<file path="config.mk">
export PLATFORM = asap7
export DESIGN_NAME = uart_tx_buffered
export DESIGN_NICKNAME = d
export VERILOG_FILES = /design/src/rtl/uart_tx_buffered.sv
export SDC_FILE = /design/constraint.sdc
export NUM_CORES = 1
export LEC_CHECK = 0
export BUFFER_PORTS_ARGS = -buffer_cell BUFx2_ASAP7_75t_R
export CAP_MARGIN = 15
export CORE_ASPECT_RATIO = 1.4
export CORE_MARGIN = 1.5
export CORE_UTILIZATION = 53
export CORNER = TC
export DETAILED_ROUTE_END_ITERATION = 10
export PLACE_DENSITY_LB_ADDON = 0.2
export SKIP_LAST_GASP = 1
export SYNTH_ARGS = -nofsm -noshare
export SYNTH_HDL_FRONTEND = slang
export SYNTH_SLANG_ARGS = --single-unit
</file>
<file path="constraint.sdc">
# times in ps, capacitances in fF
create_clock -name i_clk -period 255 [get_ports i_clk]
set_input_delay 51 -clock i_clk [delete_from_list [all_inputs] [get_ports i_clk]]
set_output_delay 51 -clock i_clk [all_outputs]
set_load 0.5 [all_outputs]
</file>
<file path="src/rtl/uart_tx_buffered.sv">
// UART transmitter with a one-entry holding buffer.
// Frame: start bit, NB_DATA data bits LSB first, stop period of SB_TICK ticks.
// Bit timing is driven by an external oversampling tick (OVERSAMPLE ticks/bit).
// A byte arriving while a frame is in flight is parked in the holding buffer
// and sent back-to-back; a further byte while the buffer is full is dropped
// and flagged on the sticky overrun output.
module uart_tx_buffered #(
  parameter int NB_DATA    = 8,
  parameter int OVERSAMPLE = 16,
  parameter int SB_TICK    = 16
) (
  input  logic               i_clk,
  input  logic               i_reset,
  input  logic               i_tick,
  input  logic [NB_DATA-1:0] i_tx_data,
  input  logic               i_tx_valid,
  output logic               o_tx,
  output logic               o_tx_ready,
  output logic               o_tx_busy,
  output logic               o_tx_done,
  output logic               o_overrun
);

  localparam int TMAX = (OVERSAMPLE > SB_TICK) ? OVERSAMPLE : SB_TICK;
  localparam int TW   = (TMAX > 1) ? $clog2(TMAX) : 1;
  localparam int BW   = (NB_DATA > 1) ? $clog2(NB_DATA) : 1;

  localparam logic [TW-1:0] OS_LAST  = TW'(OVERSAMPLE - 1);
  localparam logic [TW-1:0] SB_LAST  = TW'(SB_TICK - 1);
  localparam logic [BW-1:0] BIT_LAST = BW'(NB_DATA - 1);

  typedef enum logic [1:0] {IDLE, START, DATA, STOP} state_t;

  state_t             state;
  logic [TW-1:0]      tick_cnt;
  logic [BW-1:0]      bit_cnt;
  logic [NB_DATA-1:0] shift_reg;
  logic [NB_DATA-1:0] buf_data;
  logic               buf_full;
  logic               tx_r;
  logic               done_r;
  logic               ovr_r;

  logic               stop_end;
  logic [NB_DATA-1:0] shift_nxt;

  // Last tick of the stop period: the edge where the buffer may be consumed.
  assign stop_end  = (state == STOP) && i_tick && (tick_cnt == SB_LAST);
  assign shift_nxt = shift_reg >> 1;

  // Frame sequencer, holding buffer and registered line/status outputs.
  always_ff @(posedge i_clk or negedge i_reset) begin
    if (!i_reset) begin
      state     <= IDLE;
      tick_cnt  <= '0;
      bit_cnt   <= '0;
      shift_reg <= '0;
      buf_data  <= '0;
      buf_full  <= 1'b0;
      tx_r      <= 1'b1;
      done_r    <= 1'b0;
      ovr_r     <= 1'b0;
    end else begin
      done_r <= 1'b0;

      // Holding buffer. In IDLE, and at a stop end with the buffer empty, the
      // byte goes straight to the shift register instead (handled below).
      if (i_tx_valid && state != IDLE) begin
        if (stop_end) begin
          // Buffer is being consumed this edge: refill it, stays full.
          if (buf_full) buf_data <= i_tx_data;
        end else if (!buf_full) begin
          buf_data <= i_tx_data;
          buf_full <= 1'b1;
        end else begin
          ovr_r <= 1'b1;
        end
      end else if (stop_end && buf_full) begin
        buf_full <= 1'b0;
      end

      case (state)
        IDLE: begin
          tx_r <= 1'b1;
          if (i_tx_valid) begin
            // A tick on this edge is deliberately not counted.
            shift_reg <= i_tx_data;
            tick_cnt  <= '0;
            state     <= START;
            tx_r      <= 1'b0;
          end
        end
        START: begin
          if (i_tick) begin
            if (tick_cnt == OS_LAST) begin
              tick_cnt <= '0;
              bit_cnt  <= '0;
              state    <= DATA;
              tx_r     <= shift_reg[0];
            end else begin
              tick_cnt <= tick_cnt + TW'(1);
            end
          end
        end
        DATA: begin
          if (i_tick) begin
            if (tick_cnt == OS_LAST) begin
              tick_cnt  <= '0;
              shift_reg <= shift_nxt;
              if (bit_cnt == BIT_LAST) begin
                state <= STOP;
                tx_r  <= 1'b1;
              end else begin
                bit_cnt <= bit_cnt + BW'(1);
                tx_r    <= shift_nxt[0];
              end
            end else begin
              tick_cnt <= tick_cnt + TW'(1);
            end
          end
        end
        STOP: begin
          if (i_tick) begin
            if (tick_cnt == SB_LAST) begin
              tick_cnt <= '0;
              done_r   <= 1'b1;
              if (buf_full) begin
                shift_reg <= buf_data;
                state     <= START;
                tx_r      <= 1'b0;
              end else if (i_tx_valid) begin
                shift_reg <= i_tx_data;
                state     <= START;
                tx_r      <= 1'b0;
              end else begin
                state <= IDLE;
              end
            end else begin
              tick_cnt <= tick_cnt + TW'(1);
            end
          end
        end
        default: state <= IDLE;
      endcase
    end
  end

  assign o_tx       = tx_r;
  assign o_tx_done  = done_r;
  assign o_overrun  = ovr_r;
  assign o_tx_ready = ~buf_full;
  assign o_tx_busy  = (state != IDLE);

endmodule
</file>
==> reports/metrics.csv <==
metric,value,unit
timing_worst_setup_path_type,flop to flop,
final_common_cell,INVx1,
clock-sinks,29,
wl,514,um
power_leakage,24.90,nW
synth_ff_type,DFFASRHQNx1,
drcViolationCount,0,
postRouteAntennaNets,0,
crit_arrival,325,ps
crit_path_end_kind,flop,
period_needed,278.5,ps
critPathSlowestCell,DFFASRHQNx1,
r2r_cells,6,
synth_area_per_cell,0.1375,um^2
hold_ws,16.50,ps
status,finished with violations,
grt_pass1_wl,861,um
relSlewSlack,59.92,%
hpwl,380.2,um
critPathLaunchType,flop,
cts_max_level,2,
r2r-start,tick_cnt[2],
layout_common_cells,"INVx1 (31), DFFASRHQNx1 (29), TIEHIx1 (29)",
rows,29,
skew,4.207,ps
setup_violations,17,
fin_crit_sh,109.2,%
globalRouteOverflowTotal,0,
worstPathMaxFanout,4,
synth_area,24.48,um^2
drt_iter0_markers,72,
io_pins,17,
yosys.area.top_type,DFFASRHQNx1,
cts_root_buf,BUFx2,
finalWorstSetupSlack,-23.53,ps
netlist.area_leader.share,44.91,%
netlist_instances,178,
timing.fmax,3.590,GHz
synth.ff_latch_count,29,
fin_util,71.11,%
cts_tree,done,
drive_gt1_share,31.75,%
synthTopCellsByArea,"DFFASRHQNx1 (45%), OAI21x1 (6.2%), INVx1 (5.5%), AO21x1 (4.6%), AO22x1 (4.3%)",
hp-class,input port to asynchronous set/reset pin,
drv_slew,0,
regToRegEndpoint,buf_data[4],
ys.warnings.count,1,
ys_async_sr_fraction,100.0,%
dieArea,96.52,um^2
ys_types,28,
hold_viol_final,0,
max_cap_viol_count,0,
via_per_inst,6.352,
start_util,54.62,%
io_buffers,16,
violations,negative setup slack,
clock_path_buffers,2,
path_cells,"OR4x1, OR2x2, OR5x1, BUFx3, AND3x1, AO21x2",
path_clk_slew,29,ps
syn2layout_area_growth,30.20,%
power.density,18850,nW/um^2
clkLatencyLatePin,51,ps
ys_seq_area_share,44.91,%
p_total,0.6009,mW
insertedDiodeCount,0,
dieWidth,8.743,um
num_vias,1969,
grtUsageTotal,6.817,%
cp.required,301,ps
dr.pass1.iters,3,
grt_max_degree,30,
core_area,44.82,um^2
cts_hold_buf,0,
cts_made_buffers,5,
rrSetupSlack,-24,ps
ir_drop,0.009353,V
nets,263,
grt_pass1_vias,1886,
rsz0062_at_grt,true,
wl_per_cell,1.658,um
tightest_slew,128.3,ps
cpPeakStageDelay,67,ps
die_y,11.04,um
gp_congestion,0.5111,
-- cells in the mapped netlist, drive strengths merged, types with 2 or more instances --
| cell | n |
|---|---|
| INV | 31 |
| DFFASRHQN | 29 |
| AO21 | 21 |
| OAI21 | 13 |
| AND3 | 11 |
| OR3 | 10 |
| AO32 | 9 |
| BUF | 9 |
| NAND2 | 9 |
| AO22 | 8 |
| NOR2 | 4 |
| AOI21 | 3 |
| OA211 | 3 |
| OR2 | 3 |
| OR4 | 3 |
| AND2 | 2 |
| AND4 | 2 |
-- critical path, delay by kind of cell (launching register included) --
family,cells,cell delay [ps]
flops,1,67
buf+inv,1,30
compound gates,1,25
simple gates,4,151
-- cell families after synthesis --
logic type	Yosys count	synth area share, %
compound gates	59	26.80
buf+inv	40	8.517
xor+xnor	1	0.6552
flops	29	44.91
fa+ha+maj	1	0.5360
other cells	1	0.1787
simple gates	47	18.40
-- per-layer routing --
| layer | GRT usage, % | share of wire [%] | wire length [um] |
|---|---|---|---|
| M2 | 13.36 | 33 | 172 |
| M3 | 15.38 | 55 | 284 |
| M4 | 1.852 | 8.2 | 42 |
| M5 | 2.304 | 2.7 | 14 |
| M6 | 0 | 0 | 0 |
| M7 | 0 | 0 | 0 |
-- layout make-up --
class | instances | area (um^2)
timing repair buffer | 47 | 4.287
tie | 29 | 1.268
tap | 58 | 1.691
clock buffer | 8 | 0.8456
fill | 233 | 12.95
inverter | 31 | 1.356
sequential | 29 | 10.99
multi-input combinational | 108 | 11.43
-- worst max-delay path by stage --
stage                      startpoint          end  slack (ps)
after CTS                 tick_cnt[2]  buf_data[4]         -23
after global routing      tick_cnt[1]  buf_data[0]         -30
after floorplan           tick_cnt[0]  buf_data[0]         -28
after detailed placement  tick_cnt[3]  buf_data[6]         -21
after global placement    tick_cnt[3]  buf_data[1]         -20
final                     tick_cnt[2]  buf_data[4]         -24
-- per-stage QoR --
stage	std cells	setup TNS [ps]	instance area, um^2	worst slack, ps
after detailed placement	296	-162.0	30.25	-21.12
after CTS	305	-171.0	31.19	-22.69
final	310	-238.2	31.87	-23.53
after global routing	310	-355.1	31.87	-30.07
after floorplan	206	-224.2	25.70	-28.02
after global placement	296	-155.8	30.25	-20.29
-- report_power, final --
part           internal (mW)  leakage (nW)  switching (mW)
logic                  0.158          19.0           0.138
registers              0.172          4.87          0.0285
clock network         0.0563          1.02          0.0483
-- what timing repair did --
action | 4_1_cts | 5_1_grt
setup buffers | 1 | 5
gates resized for setup | 0 | 8
endpoints found under the setup margin | 12 | 18
pin swaps | 10 | 10
No activity file was read; power rests on OpenSTA's default activity.
